### src/rtl/imem_loader.sv
// Host-side loader for the instruction memory: streams words in from address 0,
// then gates the PC with start for the program length plus a drain window.
module imem_loader #(
    parameter int ADDR_W = 9,
    parameter int DATA_W = 32,
    parameter int DRAIN  = 8
) (
    input  logic              clk,
    input  logic              reset,
    input  logic              cmd_load,
    input  logic              cmd_run,
    input  logic              cmd_halt,
    input  logic              wr_valid,
    input  logic [DATA_W-1:0] wr_data,
    output logic              wr_ready,
    output logic              imem_we,
    output logic [ADDR_W-1:0] imem_waddr,
    output logic [DATA_W-1:0] imem_wdata,
    output logic              start,
    output logic [ADDR_W:0]   loaded_count,
    output logic [1:0]        state_out,
    output logic              err_overflow
);
    typedef enum logic [1:0] {
        IDLE = 2'd0,
        LOAD = 2'd1,
        RUN  = 2'd2,
        DONE = 2'd3
    } state_t;

    localparam int RW = ADDR_W + 5;

    state_t        state_reg;
    logic [RW-1:0] run_cnt_reg;
    logic [RW-1:0] run_last;
    logic          full;
    logic          handshake;

    // loaded_count doubles as the write pointer; its top bit means the memory is full.
    assign full      = loaded_count[ADDR_W];
    assign wr_ready  = (state_reg == LOAD) && !full;
    assign handshake = wr_valid && wr_ready;
    assign state_out = state_reg;
    assign run_last  = RW'(loaded_count) + RW'(DRAIN) - RW'(1);

    always_ff @(posedge clk) begin
        if (reset) begin
            state_reg    <= IDLE;
            run_cnt_reg  <= '0;
            imem_we      <= 1'b0;
            imem_waddr   <= '0;
            imem_wdata   <= '0;
            start        <= 1'b0;
            loaded_count <= '0;
            err_overflow <= 1'b0;
        end else begin
            imem_we <= 1'b0;
            if (handshake) begin
                imem_we      <= 1'b1;
                imem_waddr   <= loaded_count[ADDR_W-1:0];
                imem_wdata   <= wr_data;
                loaded_count <= loaded_count + 1'b1;
            end
            if ((state_reg == LOAD) && full && wr_valid) begin
                err_overflow <= 1'b1;
            end

            case (state_reg)
                IDLE, DONE: begin
                    if (cmd_halt) begin
                        state_reg <= state_reg;
                    end else if (cmd_load) begin
                        state_reg    <= LOAD;
                        loaded_count <= '0;
                        err_overflow <= 1'b0;
                    end else if (cmd_run && (loaded_count != '0)) begin
                        state_reg   <= RUN;
                        run_cnt_reg <= '0;
                    end
                end
                LOAD: begin
                    // cmd_load outranks cmd_run, so it keeps the load open.
                    if (cmd_halt) begin
                        state_reg <= IDLE;
                    end else if (!cmd_load && cmd_run) begin
                        state_reg <= IDLE;
                    end
                end
                RUN: begin
                    // The entry cycle has start low; start is then high for
                    // loaded_count-1+DRAIN cycles while run_cnt steps 1..run_last.
                    if (cmd_halt || (run_cnt_reg == run_last)) begin
                        start     <= 1'b0;
                        state_reg <= DONE;
                    end else begin
                        start       <= 1'b1;
                        run_cnt_reg <= run_cnt_reg + 1'b1;
                    end
                end
                default: state_reg <= IDLE;
            endcase
        end
    end
endmodule

### config.mk
export PLATFORM = ihp-sg13g2
export DESIGN_NAME = imem_loader
export DESIGN_NICKNAME = d
export VERILOG_FILES = /design/src/rtl/imem_loader.sv
export SDC_FILE = /design/constraint.sdc
export NUM_CORES = 1
export LEC_CHECK = 0
export ABC_CLOCK_PERIOD_IN_PS = 3160
export BUFFER_PORTS_ARGS = -buffer_cell sg13g2_buf_2
export CAP_MARGIN = 0
export CORE_AREA = 22 22 143 146
export DETAILED_ROUTE_END_ITERATION = 7
export DIE_AREA = 0 0 165 168
export PLACE_DENSITY = 0.79
export SLEW_MARGIN = 30
export SYNTH_ARGS = -nofsm -noshare
export SYNTH_HDL_FRONTEND = slang
export SYNTH_SLANG_ARGS = --single-unit
### constraint.sdc
create_clock -name clk -period 3.16 [get_ports clk]
set_clock_uncertainty 0.15 [all_clocks]
set_input_delay 0.632 -clock clk [delete_from_list [all_inputs] [get_ports clk]]
set_output_delay 0.632 -clock clk [all_outputs]
set_load 0.1 [all_outputs]
==> results of run 1 <==
-- cells in the mapped netlist (4+ instances only) --
master,number,share of area
inv_1,13,0.011
o21ai_1,27,0.037
buf_1,24,0.026
nand3b_1,4,0.0076
xor2_1,4,0.0087
or4_1,7,0.015
nand4_1,13,0.021
and2_1,6,0.0082
a21oi_1,50,0.068
nor2_1,26,0.028
a221oi_1,10,0.022
xnor2_1,12,0.026
nand2b_1,5,0.0068
nand3_1,8,0.011
dfrbpq_1,70,0.51
nor2b_1,6,0.0082
nor3_1,5,0.0068
nand2_1,110,0.12
-- logic make-up (layout without fill, tap and decap cells) --
family                    Yosys count  after routing
and+or+nand+nor                   206            206
AOI/OAI and AO/OA                  89             89
DFF                                70             70
buffers and inverters              41            166
xor gates and xnor gates           16             16
muxes                               4              4
other                               1             70
-- through the flow --
step / std cells / hold WS (ns)
after floorplan: 496 / 0.152
after global placement: 594 / 0.122
after global routing: 621 / 0.160
final: 621 / 0.142
after CTS: 621 / 0.141
after detailed placement: 594 / 0.134
-- layout make-up --
class                           instances  area, sq um  area share
Clock buffer                           17          392      0.0462
Clock inverter                         10         54.4     0.00642
Inverter                               13         70.8     0.00835
Multi-Input combinational cell        315         2940       0.346
Sequential cell                        70         3430       0.405
Tie cell                               70          508      0.0599
Timing Repair Buffer                  126         1090       0.128
-- per-layer routing --
metal,part of all wire,vias up,GRT usage
Metal1,-,1822,-
Metal2,0.53,1491,0.180
Metal3,0.44,66,0.109
Metal4,0.031,0,0.000976
Metal5,0,-,0
-- worst max-delay path, cell delays in order, from the launching register on --
cell      delay (ns)
dfrbpq_1        0.30
or3_1           0.22
and3_2          0.20
mux2_2          0.19
or2_1           0.11
a221oi_1        0.20
buf_1           0.20
buf_1           0.18
a21oi_2         0.13
a221oi_1        0.16
-- worst min path at each step --
stage | slack (ns) | to | cells after the start | startpoint
floorplan | 0.15 | run_cnt_reg[11] | 2 | run_cnt_reg[11]
global placement | 0.12 | err_overflow | 2 | err_overflow
detailed placement | 0.13 | err_overflow | 2 | err_overflow
CTS | 0.14 | err_overflow | 2 | err_overflow
global route | 0.16 | imem_wdata[26] | 2 | imem_wdata[26]
finish | 0.14 | err_overflow | 2 | err_overflow
-- power by group --
part           internal, mW  switching [mW]  total (mW)
Clock                 0.390           0.252       0.643
Sequential             1.22         0.00556        1.22
Combinational        0.0370           0.110       0.147
==> metrics.txt, run 1 <==
status=complete, but fails checks; failing checks=max-fanout violations; Clock Sinks=70; pin count of the biggest net entering global routing=17; Metal3 wire len=6420 um; crit start category=register; fin util=0.582; core region area=0.0146 sq mm; Final Hold Fails=0; YS warnings=1; CTS tree=done; Distinct cells, synth=34; # H-tree levels=4; WL Metal4=447 um; Setup Buffers After CTS=0; wl on Metal2=7740 um; Synth Register Bits=70; GRT Total Usage=0.0706; reg2reg start=loaded_count[1]; Total Routed Length=14600 um; Ant. Diodes=0; highest-count cells in the layout ignoring fill and taps=nand2_1 (110), buf_2 (94), dfrbpq_1 (70), tiehi (70), a21oi_1 (50); max FFs per register=32; Top Ports=95; die span in y=168 um; area delta synth->final=27.3%; WL/cell=23.5 um; Setup CP Type=register to register; crit path DAT=2.21 ns; r2r endpoint=run_cnt_reg[11]; DP HPWL=11600 um; post-CTS resize count=0; initial antenna violation count=0; Rel. slew slack=0.846; synthesized area=0.00666 sq mm; VDD IR max=5230 uV; syn_area_per_cell=15.6 sq um; max_cap viols=0; Final ANT Viol Nets=0; vias post-DR=3379; WP data required=3.20 ns; clock root buffer=buf_4; Die W=165 um; vias in the first global route=3320; TritonCTS Buffers=17; Finish-stage setup viols=0; share of cells above drive strength 1=0.188; dpl ws=1.01 ns; number of hold buffers added after CTS=0; first-pass GRT wire length=22100 um; Worst Tran Pin Value=0.385 ns; Hold Crit Class=register to register; drt drc=0; R2R cell count=9; total gr overflow=0; Via density=5.44; Compound-Gate Fraction of Synth Area=0.131; Well-Tap Cells=0; commonest non-fill, non-tap cell in the layout=nand2_1; CTS Buffer Depth=2; XOR/XNOR share of the synthesized area=0.0349; fillers=799; Die ar.=0.0277 sq mm; worst reg-to-reg setup slack=0.99 ns; Final Cell Area=0.00848 sq mm; crit-path max FO=8; Nets=651; worst setup margin=0.989 ns; multiplexer share of the synthesized area=0.0112; TritonRoute pass-1 iters=4; largest family of logic cells by synthesized area=simple AND/OR/NAND/NOR gates; sequential cell area fraction in the yosys report=0.515; Clock Pin Slew Worst Setup and Hold Paths=0.03 ns; simple-gate share of the synthesized area=0.264; gpl congestion=0.536; crit path time final=2.17 ns; Skew-Pair Late Insertion Delay=0.33 ns; Max Fclk=0.461 GHz; Period Utilization, post-route=0.687; fin. max-slew vios=0; Worst setup startpoint=loaded_count[1]; Initial Util=0.457; Initial DRC Count=190; RSZ-0062 raised after global routing=false; IO buf count=94; DP Area=0.00803 sq mm; Leak=420 nW; cells after synthesis=427; PD cells=238 mW/mm^2; Total Power=2.01 mW; cell row count=32; Primary FF master, synth=dfrbpq_1; critical path endpoint category=register; critical path endpoint=run_cnt_reg[11]; pins over their fanout limit=1; setup TNS=0 ns
Note: power is estimated with default switching activity, not from simulation.
==> run 2: changes to the inputs <==
Settings changed: ABC_CLOCK_PERIOD_IN_PS 3160 to 1900, PLACE_DENSITY 0.79 to 0.81.
Clock period 3.16 ns to 1.9 ns, I/O delays scaled along.
==> run 2 against run 1 <==
Effect of this change: maximum frequency up 17%; critical path type unchanged; the flow still finishes with violations (max-fanout violations); sequential share of layout area down 0.70 points; critical path depth unchanged; global-route usage up 0.20 points; highest routed layer unchanged.
==> metrics.txt, run 2 (synthesized netlist as in run 1, its figures left out) <==
status=complete, but fails checks (unchanged); failing checks=max-fanout violations (unchanged); initial antenna violation count=0 (unchanged); CP max stage delay=0.23 ns (was 0.30 ns); dpl cells=603 (was 594); highest-count cells in the layout ignoring fill and taps=nand2_1 (110), buf_2 (98), tiehi (70) (was nand2_1 (110), buf_2 (94), dfrbpq_1 (70), tiehi (70), a21oi_1 (50)); Die W=165 um (unchanged); share of cells above drive strength 1=0.205 (was 0.188); area delta synth->final=30.2% (was 27.3%); wl on Metal2=8030 um (was 7740 um); WP data required=1.95 ns (was 3.20 ns); crit path DAT=1.91 ns (was 2.21 ns); Leak=413 nW (was 420 nW); Max Fclk=0.537 GHz (was 0.461 GHz); fin util=0.595 (was 0.582); Clock Sinks=70 (unchanged); CTS Buffer Depth=2 (unchanged); Metal3 wire len=6690 um (was 6420 um); Final Hold Fails=0 (unchanged); die span in y=168 um (unchanged); WL/cell=23.8 um (was 23.5 um); crit-path max FO=8 (unchanged); WL Metal4=575 um (was 447 um); IO buf count=94 (unchanged); critical path endpoint category=register (unchanged); Ant. Diodes=0 (unchanged); Via density=5.62 (was 5.44); DP Area=0.00811 sq mm (was 0.00803 sq mm); first-pass GRT wire length=23000 um (was 22100 um); family with the most delay on the worst path=compound AO/OA/AOI/OAI gates (was simple AND/OR/NAND/NOR gates); drt drc=0 (unchanged); core region area=0.0146 sq mm (unchanged); Die ar.=0.0277 sq mm (unchanged); Nets=669 (was 651); max FFs per register=32 (unchanged); crit path time final=1.86 ns (was 2.17 ns); Hold Crit Class=input pin to register (was register to register); Rel. slew slack=0.856 (was 0.846); DP HPWL=12100 um (was 11600 um); CP Buf/Inv Count=2 (unchanged); Final Cell Area=0.00867 sq mm (was 0.00848 sq mm); Initial Util=0.457 (unchanged); Skew-Pair Late Insertion Delay=0.33 ns (about the same); CTS tree=done (unchanged); Well-Tap Cells=0 (unchanged); Total Power=3.39 mW (was 2.01 mW); max_cap viols=0 (unchanged); WHS=0.0670 ns (was 0.142 ns); TritonCTS Buffers=17 (unchanged); pins over their fanout limit=1 (unchanged); # H-tree levels=4 (unchanged); Top Ports=95 (unchanged); TritonRoute pass-1 iters=5 (was 4); Clock Pin Slew Worst Setup and Hold Paths=0.04 ns (was 0.03 ns); Initial DRC Count=218 (was 190); CP Cell Sequence=or3_2, mux2_1, o21ai_1, nand4_1, a221oi_1, buf_2, buf_2, a221oi_1, o21ai_1 (was or3_1, and3_2, mux2_2, or2_1, a221oi_1, buf_1, buf_1, a21oi_2, a221oi_1); gpl congestion=0.530 (was 0.536); Period Utilization, post-route=0.980 (was 0.687); fin. max-slew vios=0 (unchanged); vias in the first global route=3516 (was 3320); VDD IR max=5770 uV (was 5230 uV); Total Routed Length=15300 um (was 14600 um); total gr overflow=0 (unchanged); Worst Tran Pin Value=0.361 ns (was 0.385 ns); Finish-stage setup viols=0 (unchanged); cell row count=32 (unchanged); final std cells w/o fill=644 (was 621); Max stage delay cell, worst path=or3_2 (was dfrbpq_1); Setup CP Type=register to register (unchanged); Final ANT Viol Nets=0 (unchanged); pin count of the biggest net entering global routing=17 (unchanged); GRT Total Usage=0.0726 (was 0.0706); crit start category=register (unchanged); clock root buffer=buf_4 (unchanged); commonest non-fill, non-tap cell in the layout=nand2_1 (unchanged); vias post-DR=3621 (was 3379); PD cells=391 mW/mm^2 (was 238 mW/mm^2); worst reg-to-reg setup slack=0.04 ns (was 0.99 ns); number of hold buffers added after CTS=0 (unchanged)
==> run 2: changes by cell type in the layout (fill, tap and decap cells not counted) <==
cell	delta
buf_1	+19
or3_1	-1
buf_2	+4
dfrbpq_1	-10
dfrbpq_2	+10
or3_2	+1
==> run 2: final cells by class <==
cell class	count	area, sq um
clock inverters	10	54.4
inverters	13	70.8
tie cells	70	508
multi-input cells	315	2940
flip-flops and latches	70	3450
repair buffers	144	1220
fillers	777	5900
clock buffers	22	428
==> run 2: tightest hold or removal path, delay by kind of cell <==
| family | cells | cell delay (ns) |
|---|---|---|
| buf+inv | 1 | 0.06 |
| compound gates | 1 | 0.05 |
| simple gates | 1 | 0.03 |
==> run 2: routing by layer <==
| layer | GRT usage | up-vias | part of all wire |
|---|---|---|---|
| Metal1 | - | 1870 | - |
| Metal2 | 0.189 | 1621 | 0.53 |
| Metal3 | 0.110 | 130 | 0.44 |
| Metal4 | 0 | 0 | 0.038 |
| Metal5 | 0 | - | 0 |
==> run 2: repair_timing <==
action | in CTS | in global routing
gates resized for setup | 0 | 5
setup endpoints to repair | 0 | 11
setup buffers | 0 | 9
==> run 2: worst paths after layout <==
check | start | to | cells after the start
setup / recovery | loaded_count[1] | run_cnt_reg[8] | 9
hold / removal | wr_data[26] | imem_wdata[26] | 3
setup reg to reg | loaded_count[1] | run_cnt_reg[8] | 9
hold reg to reg | err_overflow | err_overflow | 2
==> run 2: metrics by stage <==
stage | TNS [ns] | worst slack (ns)
floorplan | 0 | 0.0101
global placement | 0 | 0.0944
detailed placement | 0 | 0.0309
CTS | 0 | 0.0183
global route | -0.328 | -0.0625
finish | 0 | 0.0375
==> run 2: power by group <==
| part | internal (mW) | switching [mW] |
|---|---|---|
| Combinational | 0.0650 | 0.187 |
| Sequential | 2.03 | 0.0103 |
| Clock | 0.679 | 0.425 |
==> run 3: changes to the inputs <==
Settings changed: CORE_AREA 22 22 143 146 to 22 22 140 143, DIE_AREA 0 0 165 168 to 0 0 162 165, PLACE_DENSITY 0.81 to 0.85.
==> run 3 against run 2 <==
Effect of this change: the flow still finishes with violations (max-fanout violations); hold slack better by 0.0012 ns; non-clock buffer count down 6; via count down 3.1%; setup slack better by 0.069 ns; cell area down 0.46%; register-to-register slack better by 0.07 ns; clock power about the same; final cell count down 0.93%; flip-flop and latch count unchanged; sequential power about the same; maximum frequency up 3.8%; critical path type unchanged; largest cell class unchanged; largest power group unchanged.
==> metrics.txt, run 3 (synthesized netlist as in run 1, its figures left out) <==
CP max stage delay=0.21 ns (was 0.23 ns); Max Fclk=0.558 GHz (was 0.537 GHz); sequential share of power=0.600 (about the same); Hold Crit Class=input pin to register (unchanged); final std cells w/o fill=638 (was 644); combinational power share=0.074 (about the same); Initial Util=0.483 (was 0.457); dpl cells=601 (was 603); TritonRoute pass-1 iters=4 (was 5); status=complete, but fails checks (unchanged); CTS tree=done (unchanged); CTS Buffer Depth=2 (unchanged); Nets=663 (was 669); commonest non-fill, non-tap cell in the layout=nand2_1 (unchanged); Total Routed Length=14900 um (was 15300 um); reg2reg start=loaded_count[0] (was loaded_count[1]); Clock Sinks=70 (unchanged); Skew-Pair Late Insertion Delay=0.33 ns (about the same); area delta synth->final=29.6% (was 30.2%); pin count of the biggest net entering global routing=17 (unchanged); Ant. Diodes=0 (unchanged); fillers=711 (was 777); Hold Crit Depth=3 (unchanged); PD cells=393 mW/mm^2 (was 391 mW/mm^2); drt drc=0 (unchanged); Switching Share=0.184 (about the same); clock root buffer=buf_4 (unchanged); TritonCTS Buffers=17 (unchanged); first-pass GRT wire length=23100 um (was 23000 um); min-delay src=wr_data[8] (was wr_data[26]); failing checks=max-fanout violations (unchanged); WP data required=1.96 ns (was 1.95 ns); vias post-DR=3508 (was 3621); Final ANT Viol Nets=0 (unchanged); VDD IR max=8550 uV (was 5770 uV); number of hold buffers added after CTS=0 (unchanged); Max stage delay cell, worst path=dfrbpq_2 (was or3_2); IO buf count=94 (unchanged); Top Ports=95 (unchanged); core region area=0.0138 sq mm (was 0.0146 sq mm); Rel. slew slack=0.867 (was 0.856); highest-count cells in the layout ignoring fill and taps=nand2_1 (110), buf_2 (97), tiehi (70) (was nand2_1 (110), buf_2 (98), tiehi (70)); Die W=162 um (was 165 um); GR Layer Usage Metal4=0.00157 (was 0); Sequential Area=0.00345 sq mm (unchanged); Initial DRC Count=191 (was 218); Top Usage Layer GRT=Metal2 (unchanged); Metal3 Use GR=0.111 (was 0.110); Clock Pin Slew Worst Setup and Hold Paths=0.03 ns (was 0.04 ns); Metal2 GRT Util=0.205 (was 0.189); Worst Tran Pin Value=0.334 ns (was 0.361 ns); crit path time final=1.79 ns (was 1.86 ns); total gr overflow=0 (unchanged); clock network fraction of total power=0.326 (about the same); WL/cell=23.4 um (was 23.8 um); share of cells above drive strength 1=0.205 (about the same); Multi-input gate area=0.00294 sq mm (about the same); CP Buf/Inv Count=2 (unchanged); Final Hold Fails=0 (unchanged); pins over their fanout limit=1 (unchanged); cell row count=31 (was 32); GRT Total Usage=0.0760 (was 0.0726); crit start category=register (unchanged); Switch Pwr=624 uW (was 623 uW); fin util=0.626 (was 0.595); max_cap viols=0 (unchanged); Well-Tap Cells=0 (unchanged); r2r endpoint=run_cnt_reg[2] (was run_cnt_reg[8]); max FFs per register=32 (unchanged); die span in y=165 um (was 168 um); Die ar.=0.0267 sq mm (was 0.0277 sq mm); worst reg-to-reg setup slack=0.11 ns (was 0.04 ns); hold path endpoint=imem_wdata[8] (was imem_wdata[26]); CP Cell Sequence=or3_1, and3_2, mux2_2, or2_1, a221oi_1, buf_2, buf_1, or4_2, o21ai_1 (was or3_2, mux2_1, o21ai_1, nand4_1, a221oi_1, buf_2, buf_2, a221oi_1, o21ai_1); crit path DAT=1.85 ns (was 1.91 ns); Finish-stage setup viols=0 (unchanged); DP HPWL=12100 um (about the same); crit-path max FO=7 (was 8); RSZ-0062 raised after global routing=false; fin. max-slew vios=0 (unchanged); # H-tree levels=4 (unchanged); Leak=367 nW (was 413 nW); gpl congestion=0.564 (was 0.530); Setup CP Type=register to register (unchanged); Via density=5.50 (was 5.62); critical path endpoint category=register (unchanged); vias in the first global route=3407 (was 3516); Period Utilization, post-route=0.944 (was 0.980); P_int=2.77 mW (about the same); family with the most delay on the worst path=simple AND/OR/NAND/NOR gates (was compound AO/OA/AOI/OAI gates); R2R cell count=9 (unchanged); initial antenna violation count=0 (unchanged); setup TNS=0 ns (unchanged)
[run 3: cell types whose count changed in the layout (fill, tap and decap cells not counted)]
cell / change
or3_1: +1
or3_2: -1
buf_4: +1
buf_2: -1
buf_1: -6
[run 3: worst max path at each step]
stage          depth (start not counted)  slack (ns)               to            start
2_1_floorplan                          7        0.01   run_cnt_reg[4]  loaded_count[5]
3_3_place_gp                           8        0.16  run_cnt_reg[11]  loaded_count[3]
3_5_place_dp                           9        0.09   run_cnt_reg[2]  loaded_count[3]
4_1_cts                                9        0.08   run_cnt_reg[2]  loaded_count[3]
5_1_grt                                9       0.002   run_cnt_reg[2]  loaded_count[0]
6_report                               9        0.11   run_cnt_reg[2]  loaded_count[0]
[run 3: routing by layer]
metal	routed length, um	share of wire
Metal5	0	0
Metal4	572	0.038
Metal3	6200	0.42
Metal2	8150	0.55
[run 3: timing repair]
| action | CTS | global route |
|---|---|---|
| setup buffers | 0 | 5 |
| setup endpoints to repair | 0 | 10 |
| gates resized for setup | 0 | 4 |
[run 3: worst register-to-register path, delay by kind of cell, from the launching register on]
kind | cells | stage delay, ns
AOI/OAI and AO/OA | 2 | 0.22
buffers and inverters | 2 | 0.28
DFF | 1 | 0.21
muxes | 1 | 0.20
and+or+nand+nor | 4 | 0.60
[run 3: area by class of cell]
type / count / share of cell area
Timing Repair Buffer: 138 / 0.137
Inverter: 13 / 0.00820
Multi-Input combinational cell: 315 / 0.340
Clock buffer: 22 / 0.0496
Tie cell: 70 / 0.0589
Clock inverter: 10 / 0.00631
Sequential cell: 70 / 0.399
[run 3: per-stage QoR]
step	worst slack [ns]	instance area (sq um)	hold WS, ns	power (mW)
CTS	0.0771	8590	0.0545	3.41
floorplan	0.0101	7180	0.152	2.23
global placement	0.158	8100	0.126	2.30
finish	0.106	8630	0.0682	3.39
global route	0.00227	8630	0.0514	3.50
detailed placement	0.0869	8100	0.132	2.30
[run 3: power by group through the flow]
stage,Clock [mW],Sequential [mW],Combinational (mW)
4_1_cts,1.13,2.04,0.247
3_5_place_dp,0,2.06,0.247
2_1_floorplan,0,2.14,0.0883
3_3_place_gp,0,2.06,0.242
6_report,1.11,2.04,0.251
5_1_grt,1.19,2.04,0.269
